## config.mk

```make
export PLATFORM = asap7
export DESIGN_NAME = npn4_tt_sweeper_flat
export DESIGN_NICKNAME = d
export VERILOG_FILES = /design/src/rtl/npn4_tt_sweeper_if.sv /design/src/rtl/npn4_tt_sweeper.sv /design/src/flat_wrapper.sv
export SDC_FILE = /design/constraint.sdc
export NUM_CORES = 1
export LEC_CHECK = 0
export BUFFER_PORTS_ARGS = -buffer_cell BUFx2_ASAP7_75t_R
export CAP_MARGIN = 0
export CORE_ASPECT_RATIO = 1.75
export CORE_MARGIN = 0.5
export CORE_UTILIZATION = 50
export CORNER = BC
export CTS_CLUSTER_DIAMETER = 10
export CTS_CLUSTER_SIZE = 28
export DETAILED_ROUTE_END_ITERATION = 10
export GPL_ROUTABILITY_DRIVEN = 0
export PLACE_DENSITY = 0.72
export SYNTH_ARGS = -nofsm -noshare
export SYNTH_HDL_FRONTEND = slang
export SYNTH_SLANG_ARGS = --single-unit
```

## constraint.sdc

```tcl
# times in ps, capacitances in fF
create_clock -name clk -period 310 [get_ports clk]
set_input_delay 0 -clock clk [delete_from_list [all_inputs] [get_ports clk]]
set_output_delay 0 -clock clk [all_outputs]
set_load 2 [all_outputs]
```

## src/rtl/npn4_tt_sweeper_if.sv

```systemverilog
// Control/result bus and cell-side signals for npn4_tt_sweeper.
//   master : requester plus the cell under test (drives start, expected, y)
//   slave  : the sweeper itself (drives x and all result outputs)
//   start, expected       -> request a sweep and supply the expected truth table
//   x -> / <- y           -> minterm drive to the cell and its combinational output
//   busy, done            -> sweep in progress / one-cycle results-valid pulse
//   truth_table, match,
//   fail_index            -> captured table and comparison result
interface npn4_tt_sweeper_if;
  logic        start;
  logic [15:0] expected;
  logic [3:0]  x;
  logic        y;
  logic        busy;
  logic        done;
  logic [15:0] truth_table;
  logic        match;
  logic [3:0]  fail_index;

  modport master (
    output start, expected, y,
    input  x, busy, done, truth_table, match, fail_index
  );

  modport slave (
    input  start, expected, y,
    output x, busy, done, truth_table, match, fail_index
  );
endinterface

```

## src/rtl/npn4_tt_sweeper.sv

```systemverilog
// Sweeps all 16 minterms into a 4-input cell, captures its truth table and
// compares it against an expected NPN representative.
//   clk, rst_n : clock, asynchronous active-low reset
//   bus        : slave side of npn4_tt_sweeper_if (start/expected in, x out,
//                y in, busy/done/truth_table/match/fail_index out)
//   SETTLE     : cycles each minterm is held before y is sampled (1..15)
module npn4_tt_sweeper #(
  parameter int unsigned SETTLE = 1
) (
  input  logic                    clk,
  input  logic                    rst_n,
  npn4_tt_sweeper_if.slave        bus
);

  localparam int unsigned MW   = 4;
  localparam int unsigned TT_W = 16;

  localparam logic [1:0] IDLE   = 2'd0;
  localparam logic [1:0] SWEEP  = 2'd1;
  localparam logic [1:0] REPORT = 2'd2;

  localparam logic [MW-1:0] HOLD_INIT = MW'(SETTLE);
  localparam logic [MW-1:0] M_LAST    = MW'(15);

  logic [1:0]      state_q,  state_d;
  logic [MW-1:0]   m_q,      m_d;
  logic [MW-1:0]   hold_q,   hold_d;
  logic [TT_W-1:0] exp_q,    exp_d;
  logic [MW-1:0]   x_q,      x_d;
  logic            busy_q,   busy_d;
  logic            done_q,   done_d;
  logic [TT_W-1:0] tt_q,     tt_d;
  logic            match_q,  match_d;
  logic [MW-1:0]   fidx_q,   fidx_d;

  logic [TT_W-1:0] diff_c;
  logic [MW-1:0]   first_diff_c;

  // Lowest mismatching minterm; iterating downward lets the lowest set bit win.
  always_comb begin
    diff_c       = tt_q ^ exp_q;
    first_diff_c = '0;
    for (int i = TT_W - 1; i >= 0; i--) begin
      if (diff_c[i]) first_diff_c = MW'(i);
    end
  end

  // State and datapath register.
  always_ff @(posedge clk or negedge rst_n) begin
    if (!rst_n) begin
      state_q <= IDLE;
      m_q     <= '0;
      hold_q  <= '0;
      exp_q   <= '0;
      x_q     <= '0;
      busy_q  <= 1'b0;
      done_q  <= 1'b0;
      tt_q    <= '0;
      match_q <= 1'b0;
      fidx_q  <= '0;
    end else begin
      state_q <= state_d;
      m_q     <= m_d;
      hold_q  <= hold_d;
      exp_q   <= exp_d;
      x_q     <= x_d;
      busy_q  <= busy_d;
      done_q  <= done_d;
      tt_q    <= tt_d;
      match_q <= match_d;
      fidx_q  <= fidx_d;
    end
  end

  // Next-state and next-output logic.
  always_comb begin
    state_d = state_q;
    m_d     = m_q;
    hold_d  = hold_q;
    exp_d   = exp_q;
    x_d     = x_q;
    busy_d  = busy_q;
    done_d  = 1'b0;
    tt_d    = tt_q;
    match_d = match_q;
    fidx_d  = fidx_q;

    case (state_q)
      IDLE: begin
        x_d = '0;
        if (bus.start) begin
          exp_d   = bus.expected;
          tt_d    = '0;
          m_d     = '0;
          hold_d  = HOLD_INIT;
          busy_d  = 1'b1;
          match_d = 1'b0;
          fidx_d  = '0;
          state_d = SWEEP;
        end
      end

      SWEEP: begin
        if (hold_q == MW'(1)) begin
          tt_d[m_q] = bus.y;
          if (m_q == M_LAST) begin
            x_d     = '0;
            hold_d  = '0;
            state_d = REPORT;
          end else begin
            m_d    = m_q + MW'(1);
            x_d    = m_q + MW'(1);
            hold_d = HOLD_INIT;
          end
        end else begin
          hold_d = hold_q - MW'(1);
        end
      end

      REPORT: begin
        match_d = (tt_q == exp_q);
        fidx_d  = first_diff_c;
        done_d  = 1'b1;
        busy_d  = 1'b0;
        state_d = IDLE;
      end

      default: begin
        state_d = IDLE;
      end
    endcase
  end

  assign bus.x           = x_q;
  assign bus.busy        = busy_q;
  assign bus.done        = done_q;
  assign bus.truth_table = tt_q;
  assign bus.match       = match_q;
  assign bus.fail_index  = fidx_q;

endmodule

```

## src/flat_wrapper.sv

```systemverilog
// flat-port wrapper written by rule: the top's interface ports become plain ports
module npn4_tt_sweeper_flat 
#(
  parameter int unsigned SETTLE = 1
)
  (clk, rst_n, bus_start, bus_expected, bus_y, bus_x, bus_busy, bus_done, bus_truth_table, bus_match, bus_fail_index);
  npn4_tt_sweeper_if bus_i ();
  input  logic clk;
  input  logic rst_n;
  input wire logic [$bits(bus_i.start)-1:0] bus_start;
  input wire logic [$bits(bus_i.expected)-1:0] bus_expected;
  input wire logic [$bits(bus_i.y)-1:0] bus_y;
  output wire logic [$bits(bus_i.x)-1:0] bus_x;
  output wire logic [$bits(bus_i.busy)-1:0] bus_busy;
  output wire logic [$bits(bus_i.done)-1:0] bus_done;
  output wire logic [$bits(bus_i.truth_table)-1:0] bus_truth_table;
  output wire logic [$bits(bus_i.match)-1:0] bus_match;
  output wire logic [$bits(bus_i.fail_index)-1:0] bus_fail_index;
  assign bus_i.start = bus_start;
  assign bus_i.expected = bus_expected;
  assign bus_i.y = bus_y;
  assign bus_x = bus_i.x;
  assign bus_busy = bus_i.busy;
  assign bus_done = bus_i.done;
  assign bus_truth_table = bus_i.truth_table;
  assign bus_match = bus_i.match;
  assign bus_fail_index = bus_i.fail_index;
  npn4_tt_sweeper #(.SETTLE(SETTLE)) u_core (.clk(clk), .rst_n(rst_n), .bus(bus_i));
endmodule
```

==> impl_metrics.ini, run 1 <==
[critical_path]
critPathKind = reg2reg
crit_required_ps = 352
worstPathArrival_ps = 270
startpoint_type = flop
crit_fanout = 20
r2r_setup_slack_ps = 82
endpoint_kind = flop

[power]
power.total_mw = 1.48
power_density_mw_per_mm2 = 26800
ir_worst_vdd_uv = 5440
leakagePower_nw = 27.2

[flow_run]
drv_cap = 0

[final_layout]
multiInputGateArea_um2 = 20.1
drive_gt1_frac = 0.359
syn2layout_area_growth_pct = 28.5
num_antenna_cells = 0
nFillCells = 468
final-seq-area_um2 = 20.1
nets = 470

[floorplan]
ios = 47
die_h_um = 13.3
core_area_um2 = 84.6
dieArea_um2 = 106
die_w_um = 8.01
std_cell_rows = 45
start_util = 0.508

[timing]
holdWs_ps = 1.42
slew_violations = 0
max-slew-margin-rel = 0.432
fmax_mhz = 4390
finalCritPeriodShare = 0.734
setup_viol = 0
fin_setup_tns_ps = 0
hold_viol_final = 0
fin_worst_skew_ps = 4.38
fin_crit_ps = 228
grt_setup_unrepaired = no
max_slew.worst_pin.slew_ps = 182

[logic_synthesis]
synth_top_area_cell = DFFASRHQNx1
synth-async-reset-ratio = 1.00
synth-seq-area-share = 0.467
yosysTopAreaCellShare = 0.467
postSynthCellCount = 300
synth_area_um2 = 43.0
synthTopCellsByCount = DFFASRHQNx1, INVx1, AO21x1
ys.flop_type = DFFASRHQNx1
ys_ff_latch = 53
yosysUniqueCellTypes = 26
synth.most_common_cell = DFFASRHQNx1
avgSynthCellArea_um2 = 0.143
ys_top_cells_by_area = DFFASRHQNx1, AO21x1, XNOR2x2
ys_warn_count = 1

[routing]
drtPass1Iterations = 4
ant_nets = 0
drcViolationCount = 0
drtIter0Drc = 85
via_count = 3203
vias_per_cell = 5.92
wl_per_cell_um = 1.59
drt_wl_total_um = 861

[clock_tree]
cts_tree = done
cts_buffer_depth = 2
h-tree-depth = 2
postCtsSetupRepairBufs = 0
numCtsBuffers = 5
root_buffer = BUFx4
clkTransAtPathRegs_ps = 24
clk_latency_ps = 45
cts.sinks = 53

[placed_design]
hpwlAfterDp_um = 640
portBuffers = 46

[global_route]
grt_max_degree = 54
grt_pass1_vias = 3088
grt_usage = 0.106
grt_overflow = 0
grt_pass1_wl_mm = 1.42

[outcome]
status = completed

[min_path]
hp-class = in2reg
-- metal layers --
| layer | up-vias | wire, µm | part of all wire | global-route usage |
|---|---|---|---|---|
| M3 | 137 | 511 | 0.59 | 0.250 |
| M7 | - | 0 | 0 | 0 |
| M6 | 0 | 0 | 0 | 0 |
| M2 | 1777 | 272 | 0.32 | 0.199 |
| M1 | 1252 | - | - | - |
| M5 | 0 | 29 | 0.034 | 0.0368 |
| M4 | 37 | 48 | 0.056 | 0.0222 |
-- placed cells by master (no fill, tap or decap), types with 8 or more instances in the layout --
master         n
AND2x2        16
NOR2x1        23
TIEHIx1       53
BUFx2        101
AND3x1        10
AND4x1         8
OAI21x1        9
INVx1         40
AO32x1        16
DFFASRHQNx1   53
AO21x1        38
OA21x2         8
NAND2x1       24
XNOR2x2       19
-- power breakdown --
group          switching, mW  leakage, nW  total (mW)  internal [mW]
clock network         0.0833        0.625       0.143         0.0594
registers              0.116         5.93       0.514          0.398
logic                  0.379         20.7       0.826          0.448
-- kinds of logic after synthesis --
group	count (synthesis)	share of synthesized area
XOR/XNOR	23	0.0858
other	1	0.00102
buffers and inverters	52	0.0641
AND/OR/NAND/NOR	90	0.187
AO/OA/AOI/OAI	81	0.194
flip-flops	53	0.467
-- state kept, by name, indices dropped and copies added (netlist names) --
name	flops
u_core.m_q	4
u_core.exp_q	16
u_core.bus.busy	1
u_core.hold_q	4
u_core.bus.truth_table	16
u_core.bus.x	4
u_core.bus.fail_index	4
u_core.bus.done	1
u_core.state_q	2
u_core.bus.match	1
-- worst paths after layout --
check | startpoint | end | cells after the start
worst max-delay path | u_core.state_q[0]$_DFFE_PN0P_ | u_core.exp_q[15]$_DFFE_PN0P_ | 5
worst min-delay path | bus_expected[2] | u_core.exp_q[2]$_DFFE_PN0P_ | 5
worst max register to register | u_core.state_q[0]$_DFFE_PN0P_ | u_core.exp_q[15]$_DFFE_PN0P_ | 5
worst min register to register | u_core.bus.busy$_DFFE_PN0P_ | u_core.bus.busy$_DFFE_PN0P_ | 1
max in group asynchronous | rst_n | u_core.m_q[3]$_DFFE_PN0P_ | 3
min in group asynchronous | rst_n | u_core.exp_q[2]$_DFFE_PN0P_ | 3
-- critical path, stage by stage, from the launching register on --
cell and delay, ps:
DFFASRHQNx1 68, AND3x1 65, BUFx3 40, NOR2x1 13, AO21x1 17, BUFx2 13
-- final cells by class --
type	count	area share
Sequential cell	53	0.364
Multi-Input combinational cell	194	0.364
Timing Repair Buffer	102	0.135
Tap cell	90	0.0475
Tie cell	53	0.0420
Inverter	41	0.0327
Clock buffer	7	0.0137
Clock inverter	1	0.00132
-- per-stage QoR --
| step | cell area, µm² | setup WS, ps | util | std cells |
|---|---|---|---|---|
| 2_1_floorplan | 45.3 | 116 | - | 352 |
| 3_3_place_gp | 50.5 | 103 | 0.596 | 479 |
| 3_5_place_dp | 50.5 | 99.1 | 0.596 | 479 |
| 4_1_cts | 55.2 | 89.1 | 0.652 | 540 |
| 5_1_grt | 55.2 | 78.4 | 0.653 | 541 |
| 6_report | 55.2 | 82.4 | 0.653 | 541 |
-- repair_timing --
action,4_1_cts,5_1_grt
hold buffers,53,1
hold endpoints to repair,73,4
resized for setup,0,0
(Power assumes the default switching activity.)
==> run 2: changes to the inputs <==
- clock period: 310 -> 220 ps (I/O delays scaled with it)
==> impl_metrics.ini, run 2 (synthesis gave the netlist of run 1 again) <==
[routing]
drt_wl_total_um = 832
drcViolationCount = 0
ant_nets = 0
drtPass1Iterations = 3
via_count = 3231
wl_per_cell_um = 1.52
drtIter0Drc = 42
vias_per_cell = 5.91

[timing]
grt_setup_unrepaired = no
holdWs_ps = -3.28
fin_setup_tns_ps = 0
max-slew-margin-rel = 0.456
fmax_mhz = 5050
fin_worst_skew_ps = 3.07
hold_viol_final = 3
slew_violations = 0
finalCritPeriodShare = 0.899
max_slew.worst_pin.slew_ps = 174
fin_crit_ps = 198
setup_viol = 0

[critical_path]
r2r_end = u_core.exp_q[0]$_DFFE_PN0P_
crit_fanout = 11
r2r_setup_slack_ps = 22
ff2ff_path_depth = 6
startpoint_type = flop
r2r_start = u_core.state_q[0]$_DFFE_PN0P_
endpoint_kind = flop
crit_required_ps = 262
worstPathArrival_ps = 240
critPathKind = reg2reg

[final_layout]
final_cells = 547
nets = 476
final_util = 0.660
drive_gt1_frac = 0.368
layout_common_cells = BUFx2, DFFASRHQNx1, TIEHIx1
layout_commonest_cell = BUFx2
syn2layout_area_growth_pct = 29.9
num_antenna_cells = 0
nFillCells = 486

[clock_tree]
cts_tree = done
h-tree-depth = 2
clk_latency_ps = 44
numCtsBuffers = 5
cts_buffer_depth = 2
cts.sinks = 53
cts_resized = 0
root_buffer = BUFx4
clkTransAtPathRegs_ps = 22

[floorplan]
dieArea_um2 = 106
ios = 47
start_util = 0.508
std_cell_rows = 45
die_h_um = 13.3
die_w_um = 8.01
core_area_um2 = 84.6

[global_route]
grt_overflow = 0
grt_pass1_vias = 3172
grt_usage = 0.101
grt_pass1_wl_mm = 1.38
grt_max_degree = 54

[placed_design]
dp.cells = 486
portBuffers = 46
hpwlAfterDp_um = 636

[power]
power_density_mw_per_mm2 = 37500
ir_worst_vdd_uv = 6500
leakagePower_nw = 28.1

[min_path]
hp-class = in2async

[outcome]
violations = negative hold slack
status = finished, violations left

[flow_run]
drv_cap = 0
run 2: cell count changes in the layout (fill, tap and decap cells not counted):
cell    delta
BUFx2      -1
BUFx3      +6
BUFx6f     +1
run 2: timing repair:
item	in CTS	in global routing
hold endpoints to repair	80	0
endpoints found under the setup margin	0	0
hold buffers	53	0
setup buffers	0	0
run 2: routing by layer:
layer | routed length, µm | up-vias | GRT usage
M1 | - | 1264 | -
M2 | 250 | 1784 | 0.182
M3 | 509 | 149 | 0.250
M4 | 49 | 34 | 0.0196
M5 | 23 | 0 | 0.0297
M6 | 0 | 0 | 0
M7 | 0 | - | 0
run 2: critical path: stages, from the launching register on:
cell,delay [ps]
DFFASRHQNx1,59
BUFx3,22
AND3x1,40
BUFx3,30
NOR2x1,11
AO21x1,17
BUFx2,13
run 2: layout make-up:
class,count,area (µm²),share of cell area
timing repair buffer,108,8.06,0.144
inverter,41,1.81,0.0324
multi-input combinational,194,20.1,0.360
clock buffer,7,0.758,0.0136
tap,90,2.62,0.0470
sequential,53,20.1,0.360
clock inverter,1,0.0729,0.00131
tie,53,2.32,0.0415
run 2: worst max path at each step:
stage,endpoint,depth (start not counted),startpoint,slack [ps]
5_1_grt,u_core.bus.truth_table[1]$_DFFE_PN0P_,5,u_core.state_q[0]$_DFFE_PN0P_,19
2_1_floorplan,u_core.m_q[2]$_DFFE_PN0P_,6,u_core.hold_q[2]$_DFFE_PN0P_,26
6_report,u_core.exp_q[0]$_DFFE_PN0P_,6,u_core.state_q[0]$_DFFE_PN0P_,22
4_1_cts,u_core.bus.truth_table[1]$_DFFE_PN0P_,5,u_core.state_q[0]$_DFFE_PN0P_,28
3_3_place_gp,u_core.bus.truth_table[12]$_DFFE_PN0P_,5,u_core.state_q[0]$_DFFE_PN0P_,34
3_5_place_dp,u_core.bus.truth_table[1]$_DFFE_PN0P_,5,u_core.state_q[0]$_DFFE_PN0P_,31
run 2: metrics by stage:
step,hold slack (ps),power (mW),area (µm²),setup WS [ps]
6_report,-3.28,2.09,55.8,22.1
3_5_place_dp,15.0,1.83,51.1,30.9
5_1_grt,0.0497,2.17,55.8,19.2
3_3_place_gp,14.8,1.82,51.1,34.4
4_1_cts,0.923,2.10,55.8,27.7
2_1_floorplan,-16.9,1.64,45.3,25.9
run 2: power by group:
part	internal [mW]	switching [mW]	leakage, nW	total (mW)
registers	0.561	0.159	5.93	0.720
clock network	0.0836	0.113	0.625	0.197
logic	0.640	0.535	21.5	1.17
total	1.28	0.808	28.1	2.09
==> run 3: changes to the inputs <==
- BUFFER_PORTS_ARGS: -buffer_cell BUFx2_ASAP7_75t_R -> not set
- DONT_BUFFER_PORTS: not set -> 1
- PLACE_DENSITY: 0.72 -> 0.68
- clock period: 220 -> 190 ps (I/O delays scaled with it)
==> impl_metrics.ini, run 3 (synthesis gave the netlist of run 1 again) <==
[outcome]
status = completed

[global_route]
grt_pass1_wl_mm = 1.44
grt_usage = 0.108
m3_usage = 0.268
grt_max_degree = 54
grt_pass1_vias = 3129
grtUsagem2 = 0.190
use_m4 = 0.0234
grt_overflow = 0
grt-busiest-layer = M3

[final_layout]
num_antenna_cells = 0
layout_common_cells = BUFx2, DFFASRHQNx1, TIEHIx1
nFillCells = 457
layout_commonest_cell = BUFx2
final_util = 0.649
nets = 459
drive_gt1_frac = 0.345
syn2layout_area_growth_pct = 27.8

[critical_path]
critPathKind = reg2reg
critPathMaxStageDelay_ps = 53
path_cells = INVx1 > OR5x1 > AOI21x1 > AND4x1 > BUFx2 > AO21x1
cp_slowest_cell = DFFASRHQNx1
endpoint_kind = flop
worstPathArrival_ps = 218
crit_required_ps = 221
startpoint_type = flop
crit_fanout = 5

[timing]
finalCritPeriodShare = 0.982
hold_viol_final = 0
slew_violations = 0
fin_crit_ps = 187
setup_viol = 0
max_slew.worst_pin.slew_ps = 192
fmax_mhz = 5360
grt_setup_unrepaired = no
max-slew-margin-rel = 0.401
fin_worst_skew_ps = 3.05

[routing]
ant_nets = 0
via_count = 3085
wl_per_cell_um = 1.66
drtIter0Drc = 66
drcViolationCount = 0
vias_per_cell = 5.82
drt_wl_total_um = 881
drtPass1Iterations = 4

[placed_design]
hpwlAfterDp_um = 646
portBuffers = 0

[clock_tree]
h-tree-depth = 2
cts_tree = done
cts_buffer_depth = 2
clk_latency_ps = 45
numCtsBuffers = 5
cts.sinks = 53
clkTransAtPathRegs_ps = 22
root_buffer = BUFx4

[flow_run]
drv_cap = 0

[power]
ir_worst_vdd_uv = 9330
leakagePower_nw = 27.8
power.total_mw = 2.41
power_density_mw_per_mm2 = 43800

[min_path]
hp-class = in2reg

[floorplan]
ios = 47
dieArea_um2 = 106
core_area_um2 = 84.6
die_w_um = 8.01
start_util = 0.508
die_h_um = 13.3
std_cell_rows = 45
==> run 3: cell types whose count changed in the layout (fill, tap and decap cells not counted), sizes merged <==
cell	change
INV	-1
BUF	-16
==> run 3: worst paths after layout <==
path | cells after the start | from | endpoint | slack, ps
setup / recovery | 6 | u_core.hold_q[2]$_DFFE_PN0P_ | u_core.bus.truth_table[7]$_DFFE_PN0P_ | 3
hold reg to reg | 1 | u_core.bus.match$_DFFE_PN0P_ | u_core.bus.match$_DFFE_PN0P_ | 39
max in group asynchronous | 3 | rst_n | u_core.bus.truth_table[0]$_DFFE_PN0P_ | 140
setup reg to reg | 6 | u_core.hold_q[2]$_DFFE_PN0P_ | u_core.bus.truth_table[7]$_DFFE_PN0P_ | 3
hold / removal | 4 | bus_start | u_core.m_q[3]$_DFFE_PN0P_ | 2
min in group asynchronous | 3 | rst_n | u_core.exp_q[2]$_DFFE_PN0P_ | 3
==> run 3: report_power, final <==
group	internal [mW]	switching, mW
logic	0.688	0.618
clock network	0.141	0.134
registers	0.649	0.176
==> run 3: what timing repair did <==
item | 4_1_cts | 5_1_grt
hold buffers | 74 | 1
setup buffers | 0 | 2
setup endpoints to repair | 0 | 17
endpoints found under the hold margin | 96 | 5
gates resized for setup | 0 | 1
==> run 3: final cells by class <==
class / count / area (µm²) / share of cell area
Clock buffer: 8 / 1.05 / 0.0191
Tie cell: 53 / 2.32 / 0.0422
Sequential cell: 53 / 20.1 / 0.366
Tap cell: 90 / 2.62 / 0.0478
Inverter: 41 / 1.81 / 0.0329
Multi-Input combinational cell: 194 / 20.1 / 0.366
Timing Repair Buffer: 91 / 6.93 / 0.126
==> run 3: routing by layer <==
| layer | wire length (µm) | vias up | share of wire |
|---|---|---|---|
| M7 | 0 | - | 0 |
| M6 | 0 | 0 | 0 |
| M5 | 30 | 0 | 0.034 |
| M4 | 54 | 36 | 0.061 |
| M3 | 537 | 131 | 0.61 |
| M2 | 259 | 1688 | 0.29 |
| M1 | - | 1230 | - |
==> run 3: critical path, delay by kind of cell, from the launching register on <==
family | cells | cell delay (ps)
compound gates | 2 | 32
buf+inv | 2 | 22
flops | 1 | 53
simple gates | 2 | 66
==> run 3: metrics by stage <==
stage	TNS, ps	area [µm²]	setup slack [ps]	std cells	hold slack [ps]
5_1_grt	0	54.9	0.0372	530	1.59
4_1_cts	0	54.7	4.42	527	0.557
3_5_place_dp	0	48.2	8.85	445	-15.8
2_1_floorplan	-4.15	45.3	-4.15	352	-16.9
3_3_place_gp	0	48.2	10.5	445	-15.8
6_report	0	54.9	3.44	530	1.69
